## src/rtl/muldiv_unit.sv

```systemverilog
// muldiv_unit: iterative radix-2 multiply/divide unit with valid/ready on both sides.
// Fixed latency: accept -> PREP -> ITER (WIDTH cycles) -> FIX -> DONE.
// Multiply is shift-add over the operand magnitudes; divide is restoring division.
// Signs, divide-by-zero and signed overflow are resolved in FIX.
module muldiv_unit #(
  parameter int WIDTH = 16
) (
  input  logic             clk,
  input  logic             reset,
  input  logic             cmd_valid,
  output logic             cmd_ready,
  input  logic [1:0]       op,
  input  logic [WIDTH-1:0] op0,
  input  logic [WIDTH-1:0] op1,
  output logic             res_valid,
  input  logic             res_ready,
  output logic [WIDTH-1:0] result_lo,
  output logic [WIDTH-1:0] result_hi,
  output logic             z_out,
  output logic             n_out,
  output logic             c_out
);

  localparam int CW = $clog2(WIDTH);
  localparam logic [WIDTH-1:0] MOST_NEG = {1'b1, {(WIDTH-1){1'b0}}};

  typedef enum logic [2:0] {S_IDLE, S_PREP, S_ITER, S_FIX, S_DONE} state_t;

  state_t           state_q, state_d;
  logic [1:0]       op_q, op_d;
  logic [WIDTH-1:0] op0_q, op0_d, op1_q, op1_d;
  logic [WIDTH:0]   operand_q, operand_d;
  logic [WIDTH-1:0] acc_hi_q, acc_hi_d, acc_lo_q, acc_lo_d;
  logic [CW-1:0]    cnt_q, cnt_d;
  logic             neg_lo_q, neg_lo_d, neg_hi_q, neg_hi_d;
  logic [WIDTH-1:0] result_lo_q, result_lo_d, result_hi_q, result_hi_d;
  logic             z_q, z_d, n_q, n_d, c_q, c_d;

  logic             is_div, is_signed;
  logic [WIDTH:0]   ext0, ext1, mag0, mag1;
  logic [WIDTH:0]   mul_sum, div_shift;
  logic [WIDTH-1:0] div_diff;
  logic             div_ge;
  logic [2*WIDTH-1:0] prod, prod_fix;
  logic [WIDTH-1:0] quo_fix, rem_fix;

  assign is_div    = op_q[1];
  assign is_signed = op_q[0];

  // Operand magnitudes carry one extra bit so the most-negative value does not overflow.
  assign ext0 = {is_signed & op0_q[WIDTH-1], op0_q};
  assign ext1 = {is_signed & op1_q[WIDTH-1], op1_q};
  assign mag0 = ext0[WIDTH] ? -ext0 : ext0;
  assign mag1 = ext1[WIDTH] ? -ext1 : ext1;

  // One shift-add step and one restoring-division step.
  assign mul_sum   = {1'b0, acc_hi_q} + (acc_lo_q[0] ? operand_q : '0);
  assign div_shift = {acc_hi_q, acc_lo_q[WIDTH-1]};
  assign div_ge    = div_shift >= operand_q;
  assign div_diff  = div_shift[WIDTH-1:0] - operand_q[WIDTH-1:0];

  // Sign-corrected candidate results for FIX.
  assign prod     = {acc_hi_q, acc_lo_q};
  assign prod_fix = neg_lo_q ? -prod : prod;
  assign quo_fix  = neg_lo_q ? -acc_lo_q : acc_lo_q;
  assign rem_fix  = neg_hi_q ? -acc_hi_q : acc_hi_q;

  assign cmd_ready = (state_q == S_IDLE);
  assign res_valid = (state_q == S_DONE);
  assign result_lo = result_lo_q;
  assign result_hi = result_hi_q;
  assign z_out     = z_q;
  assign n_out     = n_q;
  assign c_out     = c_q;

  // Next-state and datapath updates for each FSM state.
  always_comb begin
    state_d     = state_q;
    op_d        = op_q;
    op0_d       = op0_q;
    op1_d       = op1_q;
    operand_d   = operand_q;
    acc_hi_d    = acc_hi_q;
    acc_lo_d    = acc_lo_q;
    cnt_d       = cnt_q;
    neg_lo_d    = neg_lo_q;
    neg_hi_d    = neg_hi_q;
    result_lo_d = result_lo_q;
    result_hi_d = result_hi_q;
    z_d         = z_q;
    n_d         = n_q;
    c_d         = c_q;
    case (state_q)
      S_IDLE: begin
        if (cmd_valid) begin
          op_d    = op;
          op0_d   = op0;
          op1_d   = op1;
          state_d = S_PREP;
        end
      end
      S_PREP: begin
        neg_lo_d = ext0[WIDTH] ^ ext1[WIDTH];
        neg_hi_d = ext0[WIDTH];
        acc_hi_d = '0;
        if (is_div) begin
          acc_lo_d  = mag0[WIDTH-1:0];
          operand_d = mag1;
        end else begin
          acc_lo_d  = mag1[WIDTH-1:0];
          operand_d = mag0;
        end
        cnt_d   = CW'(WIDTH - 1);
        state_d = S_ITER;
      end
      S_ITER: begin
        if (is_div) begin
          acc_hi_d = div_ge ? div_diff : div_shift[WIDTH-1:0];
          acc_lo_d = {acc_lo_q[WIDTH-2:0], div_ge};
        end else begin
          acc_hi_d = mul_sum[WIDTH:1];
          acc_lo_d = {mul_sum[0], acc_lo_q[WIDTH-1:1]};
        end
        cnt_d = cnt_q - 1'b1;
        if (cnt_q == '0) state_d = S_FIX;
      end
      S_FIX: begin
        if (!is_div) begin
          result_lo_d = prod_fix[WIDTH-1:0];
          result_hi_d = prod_fix[2*WIDTH-1:WIDTH];
          z_d = (prod_fix == '0);
          n_d = result_hi_d[WIDTH-1];
          c_d = is_signed ? (result_hi_d != {WIDTH{result_lo_d[WIDTH-1]}})
                          : (result_hi_d != '0);
        end else begin
          if (op1_q == '0) begin
            result_lo_d = '1;
            result_hi_d = op0_q;
            c_d = 1'b1;
          end else if (is_signed && op0_q == MOST_NEG && op1_q == '1) begin
            result_lo_d = op0_q;
            result_hi_d = '0;
            c_d = 1'b1;
          end else begin
            result_lo_d = quo_fix;
            result_hi_d = rem_fix;
            c_d = 1'b0;
          end
          z_d = (result_lo_d == '0);
          n_d = result_lo_d[WIDTH-1];
        end
        state_d = S_DONE;
      end
      S_DONE: begin
        if (res_ready) state_d = S_IDLE;
      end
      default: state_d = S_IDLE;
    endcase
  end

  // State and datapath registers; reset aborts any operation and clears results.
  always_ff @(posedge clk) begin
    if (reset) begin
      state_q     <= S_IDLE;
      op_q        <= '0;
      op0_q       <= '0;
      op1_q       <= '0;
      operand_q   <= '0;
      acc_hi_q    <= '0;
      acc_lo_q    <= '0;
      cnt_q       <= '0;
      neg_lo_q    <= 1'b0;
      neg_hi_q    <= 1'b0;
      result_lo_q <= '0;
      result_hi_q <= '0;
      z_q         <= 1'b0;
      n_q         <= 1'b0;
      c_q         <= 1'b0;
    end else begin
      state_q     <= state_d;
      op_q        <= op_d;
      op0_q       <= op0_d;
      op1_q       <= op1_d;
      operand_q   <= operand_d;
      acc_hi_q    <= acc_hi_d;
      acc_lo_q    <= acc_lo_d;
      cnt_q       <= cnt_d;
      neg_lo_q    <= neg_lo_d;
      neg_hi_q    <= neg_hi_d;
      result_lo_q <= result_lo_d;
      result_hi_q <= result_hi_d;
      z_q         <= z_d;
      n_q         <= n_d;
      c_q         <= c_d;
    end
  end

endmodule

```

## config.mk

```make
export PLATFORM = asap7
export DESIGN_NAME = muldiv_unit
export DESIGN_NICKNAME = d
export VERILOG_FILES = /design/src/rtl/muldiv_unit.sv
export SDC_FILE = /design/constraint.sdc
export NUM_CORES = 1
export LEC_CHECK = 0
export BUFFER_PORTS_ARGS = -buffer_cell BUFx2_ASAP7_75t_R
export CORE_ASPECT_RATIO = 0.5
export CORE_MARGIN = 1.5
export CORE_UTILIZATION = 46
export CORNER = TC
export CTS_CLUSTER_SIZE = 8
export DETAILED_ROUTE_END_ITERATION = 10
export GPL_TIMING_DRIVEN = 0
export PLACE_DENSITY = 0.63
export SYNTH_ARGS = -nofsm -noshare
export SYNTH_HDL_FRONTEND = slang
export SYNTH_SLANG_ARGS = --single-unit
```

## constraint.sdc

```tcl
# times in ps, capacitances in fF
create_clock -name clk -period 1715 [get_ports clk]
set_input_delay 343 -clock clk [delete_from_list [all_inputs] [get_ports clk]]
set_output_delay 343 -clock clk [all_outputs]
set_load 2 [all_outputs]
```

==> impl_metrics.toml, run 1 <==
[sta]
rsz0062_at_grt = "false"
finalHoldViolCount = 0
period_needed_ps = 705
fmax_mhz = 1420
worstMarginPinSlew_ps = 102
layout_setup_ws_ps = 1011
finalClockSkew_ps = 15.0
post-route-period-util_pct = 41.1
finalSetupTns_ps = 0
setup_viol = 0
worst_hold_slack_ps = 59.1
slew_violations = 0
relSlewSlack_pct = 68.0

[critical_path]
path_class = "register to register"
crit_chain = "BUFx2 -> BUFx2 -> BUFx2 -> BUFx2 -> OR3x1 -> INVx1 -> FAx1 -> AO211x2 -> AO21x1 -> AO221x1 -> AO211x2 -> AND3x1 -> OA211x2 -> OAI22x1 -> AO32x1 -> XOR2x2 -> AO21x1"
ff2ff_setup_slack_ps = 1011
cp_max_fo = 10
crit_path_end_kind = "register"
path_buf_inv = 5
slowest_stage = "DFFHQNx1"
cp_top_family = "compound AO/OA/AOI/OAI gates"
max_stage_delay_ps = 78
critPathArrivalTime_ps = 767
reg2reg_to = "acc_hi_q[13]"
critPathLaunchType = "register"
r2r-start = "acc_lo_q[0]"
r2r_cells = 17
crit_top_cell = "BUFx2"
cp.required_ps = 1778

[detailed_routing]
m3_length_mm = 2.23
via_per_inst = 8.90
drtAntennaViolNets = 0
via_count = 14079
route.m4.wl_um = 809
drc_errors = 0
firstDrtPassIters = 4
first_iter_violations = 427
wl_m2_mm = 1.93
totalWireLength_mm = 5.06
wl_per_cell_um = 3.20
dr.max_layer_used = "M6"

[power]
p_switching_mw = 0.312
power_leakage_nw = 181
power_density_nw_per_um2 = 4020
power_frac_comb_pct = 61.0
ir_worst_vdd_v = 0.00113
intPower_mw = 0.418
seqPwrFrac_pct = 20.7
clockPowerShare_pct = 18.3
power.share.switching_pct = 42.8

[global_route]
grt_overflow = 0
grt_pass1_vias = 11980
grt_max_degree = 17
track_usage_pct = 12.2
grt_pass1_wl_mm = 7.24

[floorplanning]
start_util_pct = 46.5
core_area_um2 = 353
ios = 75
die_w_um = 29.7
die_area_um2 = 486
die_y_um = 16.4
row_count = 49

[synthesis]
ys_top_cells_by_area = "DFFHQNx1 22%, XNOR2x2 11%, OA211x2 8.0%, AO21x1 6.3%, NAND2x1 5.1%"
ys_ff_latch = 126
synthCells = 1353
syn_area_per_cell_um2 = 0.121
synth_largest_area_cell = "DFFHQNx1"
yosysSeqAreaShare_pct = 22.4
ys.flop_type = "DFFHQNx1"
synthArstFlopShare_pct = 0
synth_top_area_share_pct = 22.4
synth_cell_types = 46
yosys_warnings = 1
syn_nets = 1393
syn_area_um2 = 164

[clock_network]
cts.sinks = 126
root_buffer = "BUFx8"
cts_tree = "built"
holdBufCountCts = 0
insertion_delay_ps = 86
cts_setup_buffers = 0
cts-buffers-inserted = 17
clk_pin_slew_worst_paths_ps = 13
clockBufferDepth = 2
cts_resized = 0
cts_max_level = 4

[layout]
fillers = 1858
nNetsFinal = 1486
layout-drive-gt1-share_pct = 46.4
syn2layout_area_growth_pct = 10.9
num_antenna_cells = 0
layout_common_cells = "179 x BUFx2, 126 x DFFHQNx1, 119 x AO21x1"
finish.utilization_pct = 51.5
final_common_cell = "BUFx2"

[placed_design]
place.gp.congestion = 0.650
portBuffers = 74
place_ws_ps = 1019
hpwl_mm = 3.98

[status]
status = "finished, final reports clean"

[min_path]
hold_end = "result_lo[11]"
worstHoldPathType = "register to register"
holdPathStages = 1
hp-start = "result_lo[11]"

[job]
maxCapViolCount = 0
stage by stage:
stage	std cells	area (µm²)	power (mW)
CTS	1582	182	0.724
finish	1582	182	0.731
global placement	1550	173	0.588
floorplan	1353	164	0.522
global route	1582	182	0.748
detailed placement	1550	173	0.591
worst max-delay path by stage:
stage                     start           end  slack (ps)  depth (start not counted)
floorplan           acc_lo_q[0]  acc_hi_q[13]        1123                         17
global placement    acc_lo_q[0]  acc_hi_q[13]        1022                         17
detailed placement  acc_lo_q[0]  acc_hi_q[13]        1019                         17
CTS                 acc_lo_q[0]  acc_hi_q[13]        1018                         17
global route        acc_lo_q[0]  acc_hi_q[13]         991                         17
finish              acc_lo_q[0]  acc_hi_q[13]        1011                         17
worst register-to-register path, delay by kind of cell (launching register included):
| kind | cells | stage delay, ps |
|---|---|---|
| buf+inv | 5 | 218 |
| simple gates | 2 | 58 |
| compound gates | 8 | 242 |
| xor+xnor | 1 | 36 |
| flops | 1 | 78 |
| fa+ha+maj | 1 | 56 |
layout make-up:
type | instances | area [µm²] | share of cell area [%]
repair buffers | 74 | 5.39 | 2.97
plain buffers | 120 | 9.19 | 5.05
clock buffers | 20 | 6.25 | 3.44
flip-flops and latches | 126 | 36.7 | 20.2
inverters | 91 | 3.98 | 2.19
multi-input cells | 1016 | 114 | 62.8
well taps | 123 | 3.59 | 1.97
clock inverters | 12 | 2.57 | 1.41
Yosys cell counts (20+ instances only):
master	n
AND3x1	44
XOR2x2	20
NAND2x1	96
OR2x2	36
AND2x2	86
OR3x1	53
INVx1	91
AO21x1	119
XNOR2x2	109
AND4x1	28
BUFx2	104
OA21x2	36
OA211x2	112
DFFHQNx1	126
OAI21x1	34
NOR2x1	61
power groups by stage:
stage          sequential, mW  clock [mW]  combinational (mW)
2_1_floorplan           0.148           0               0.374
3_5_place_dp            0.153           0               0.438
3_3_place_gp            0.153           0               0.435
6_report                0.151       0.134               0.446
4_1_cts                 0.151       0.134               0.439
5_1_grt                 0.152       0.137               0.458
state kept, by name, indices dropped and copies added, names as in the netlist, 3 cells and up:
| signal | cells |
|---|---|
| op0_q | 16 |
| op1_q | 16 |
| operand_q | 16 |
| state_q | 3 |
| acc_hi_q | 16 |
| result_hi | 16 |
| acc_lo_q | 16 |
| cnt_q | 4 |
| result_lo | 16 |
layer usage:
metal	vias to the layer above	GRT usage, %
M7	-	0
M6	0	0
M5	7	1.65
M4	125	5.64
M3	1235	22.6
M2	7744	29.5
M1	4968	-
kinds of logic (layout without fill, tap and decap cells):
group | after synthesis | count (layout) | synth area share (%)
AOI/OAI and AO/OA | 418 | 418 | 29.7
xor gates and xnor gates | 131 | 131 | 12.8
adders and majority gates | 21 | 21 | 1.77
buffers and inverters | 211 | 317 | 8.02
DFF | 126 | 126 | 22.4
and+or+nand+nor | 446 | 446 | 25.3
Note: power is estimated with default switching activity, not from simulation.
==> run 2: changes to the inputs <==
--- a/config.mk
+++ b/config.mk
@@ -13,7 +13,7 @@
 export CTS_CLUSTER_SIZE = 8
 export DETAILED_ROUTE_END_ITERATION = 10
 export GPL_TIMING_DRIVEN = 0
-export PLACE_DENSITY = 0.63
+export PLACE_DENSITY = 0.66
 export SYNTH_ARGS = -nofsm -noshare
 export SYNTH_HDL_FRONTEND = slang
 export SYNTH_SLANG_ARGS = --single-unit
==> constraint.sdc (replaced) <==
# times in ps, capacitances in fF
create_clock -name clk -period 590 [get_ports clk]
set_input_delay 118 -clock clk [delete_from_list [all_inputs] [get_ports clk]]
set_output_delay 118 -clock clk [all_outputs]
set_load 2 [all_outputs]
==> run 2 against run 1 <==
Compared with the run above:
- core utilization decreased by 0.36 points
- critical path depth decreased by 1
- critical path type unchanged
- largest power group unchanged
- wire length decreased by 2.8%
- total power increased to 2.9 times the previous value
- count of clock-buffer cells in the layout increased by 2
- sequential share of layout area increased by 0.15 points
- worst hold slack got worse by 0.28 ps
==> impl_metrics.toml, run 2 (synthesized netlist as in run 1, its figures left out) <==
[global_route]
grt_pass1_vias = 11982
grt_max_degree = 17
track_usage_pct = 12.0
grt_overflow = 0
grt_pass1_wl_mm = 7.16

[floorplanning]
die_y_um = 16.4
start_util_pct = 46.5
row_count = 49
ios = 75
die_area_um2 = 486
die_w_um = 29.7
core_area_um2 = 353

[critical_path]
r2r_cells = 16
path_class = "register to register"
cp.required_ps = 654
ff2ff_setup_slack_ps = 19
crit_chain = "BUFx3 -> BUFx3 -> OR3x1 -> INVx1 -> FAx1 -> BUFx3 -> AO211x2 -> AO21x1 -> AO221x1 -> AO211x2 -> AO22x1 -> OA211x2 -> OAI22x1 -> AO32x1 -> AND3x1 -> OA211x2"
max_stage_delay_ps = 70
crit_top_cell = "BUFx3"
reg2reg_to = "acc_hi_q[15]"
crit_start = "acc_lo_q[0]"
critPathArrivalTime_ps = 635
crit_path_end_kind = "register"
slowest_stage = "DFFHQNx2"
cp_max_fo = 10
r2r-start = "acc_lo_q[0]"
critPathLaunchType = "register"

[sta]
rsz0062_at_grt = "false"
finalSetupTns_ps = 0
setup_viol = 0
finalClockSkew_ps = 13.9
worst_hold_slack_ps = 58.8
fmax_mhz = 1750
period_needed_ps = 571
post-route-period-util_pct = 96.8
layout_setup_ws_ps = 18.7
relSlewSlack_pct = 67.4
finalHoldViolCount = 0
slew_violations = 0
worstMarginPinSlew_ps = 104

[clock_network]
clk_pin_slew_worst_paths_ps = 13
clockBufferDepth = 2
cts_max_level = 4
root_buffer = "BUFx8"
cts_tree = "built"
cts.sinks = 126
cts-buffers-inserted = 17
insertion_delay_ps = 87

[placed_design]
place.gp.congestion = 0.663
postPlaceCellArea_um2 = 173
hpwl_mm = 3.85
place_ws_ps = -91.0
place_inst = 1550
portBuffers = 74

[job]
maxCapViolCount = 0

[power]
power_leakage_nw = 182
power_density_nw_per_um2 = 11700
ir_worst_vdd_v = 0.00323
power.total_mw = 2.12

[status]
status = "finished, final reports clean"

[detailed_routing]
drc_errors = 0
dr.max_layer_used = "M6"
wl_m2_mm = 1.83
first_iter_violations = 303
m3_length_mm = 2.17
drtAntennaViolNets = 0
totalWireLength_mm = 4.92
wl_per_cell_um = 3.11
via_count = 13896
firstDrtPassIters = 4
route.m4.wl_um = 784
via_per_inst = 8.78

[layout]
design_area_um2 = 181
finish.utilization_pct = 51.2
num_antenna_cells = 0
syn2layout_area_growth_pct = 10.1
layout_common_cells = "176 x BUFx2, 125 x DFFHQNx1, 119 x AO21x1"
fillers = 1829
fin_cells = 1582
layout-drive-gt1-share_pct = 46.5
final_common_cell = "BUFx2"
seq_area_um2 = 36.8
nNetsFinal = 1487
multi_input_area_um2 = 114

[min_path]
hp-start = "result_lo[11]"
hold_end = "result_lo[11]"
holdPathStages = 1
worstHoldPathType = "register to register"
==> run 2: cell types whose count changed in the layout (fill, tap and decap cells not counted), sizes merged <==
cell / before / now
BUF: 214 / 217
CKINVDC: 6 / 0
INV: 97 / 100
==> run 2: metal layers <==
metal,vias to the layer above,global-route usage (%)
M1,4969,-
M2,7617,28.2
M3,1163,22.0
M4,135,5.93
M5,12,2.38
M6,0,0
M7,-,0
==> run 2: area by class of cell <==
cell class,count,area share (%)
multi-input cells,1016,63.2
flip-flops and latches,126,20.4
plain buffers,118,5.02
clock buffers,22,3.62
repair buffers,77,3.13
inverters,91,2.20
well taps,123,1.99
clock inverters,9,0.484
==> run 2: repair_timing <==
action / in CTS / in global routing
setup endpoints to repair: 6 / 0
gates resized for setup: 3 / 0
hold endpoints to repair: 0 / 0
setup buffers: 3 / 0
hold buffers: 0 / 0
==> run 2: power breakdown <==
| group | switching [mW] | internal [mW] | total [mW] | leakage [nW] |
|---|---|---|---|---|
| Combinational | 0.689 | 0.609 | 1.30 | 142 |
| Sequential | 0.0692 | 0.368 | 0.437 | 28.1 |
| Clock | 0.135 | 0.244 | 0.379 | 11.4 |
| Total | 0.893 | 1.22 | 2.12 | 182 |
==> run 2: worst max-delay path, delay by kind of cell, from the launching register on <==
| family | cells | cell delay [ps] |
|---|---|---|
| AOI/OAI and AO/OA | 9 | 259 |
| DFF | 1 | 70 |
| buffers and inverters | 4 | 125 |
| adders and majority gates | 1 | 22 |
| and+or+nand+nor | 2 | 68 |
==> run 2: how the worst max path moves through the flow <==
stage	cells after the start	to	slack, ps
after floorplan	17	acc_hi_q[13]	3
after global placement	17	acc_hi_q[13]	-88
after detailed placement	17	acc_hi_q[13]	-91
after CTS	16	acc_hi_q[15]	27
after global routing	16	acc_hi_q[15]	8
final	16	acc_hi_q[15]	19
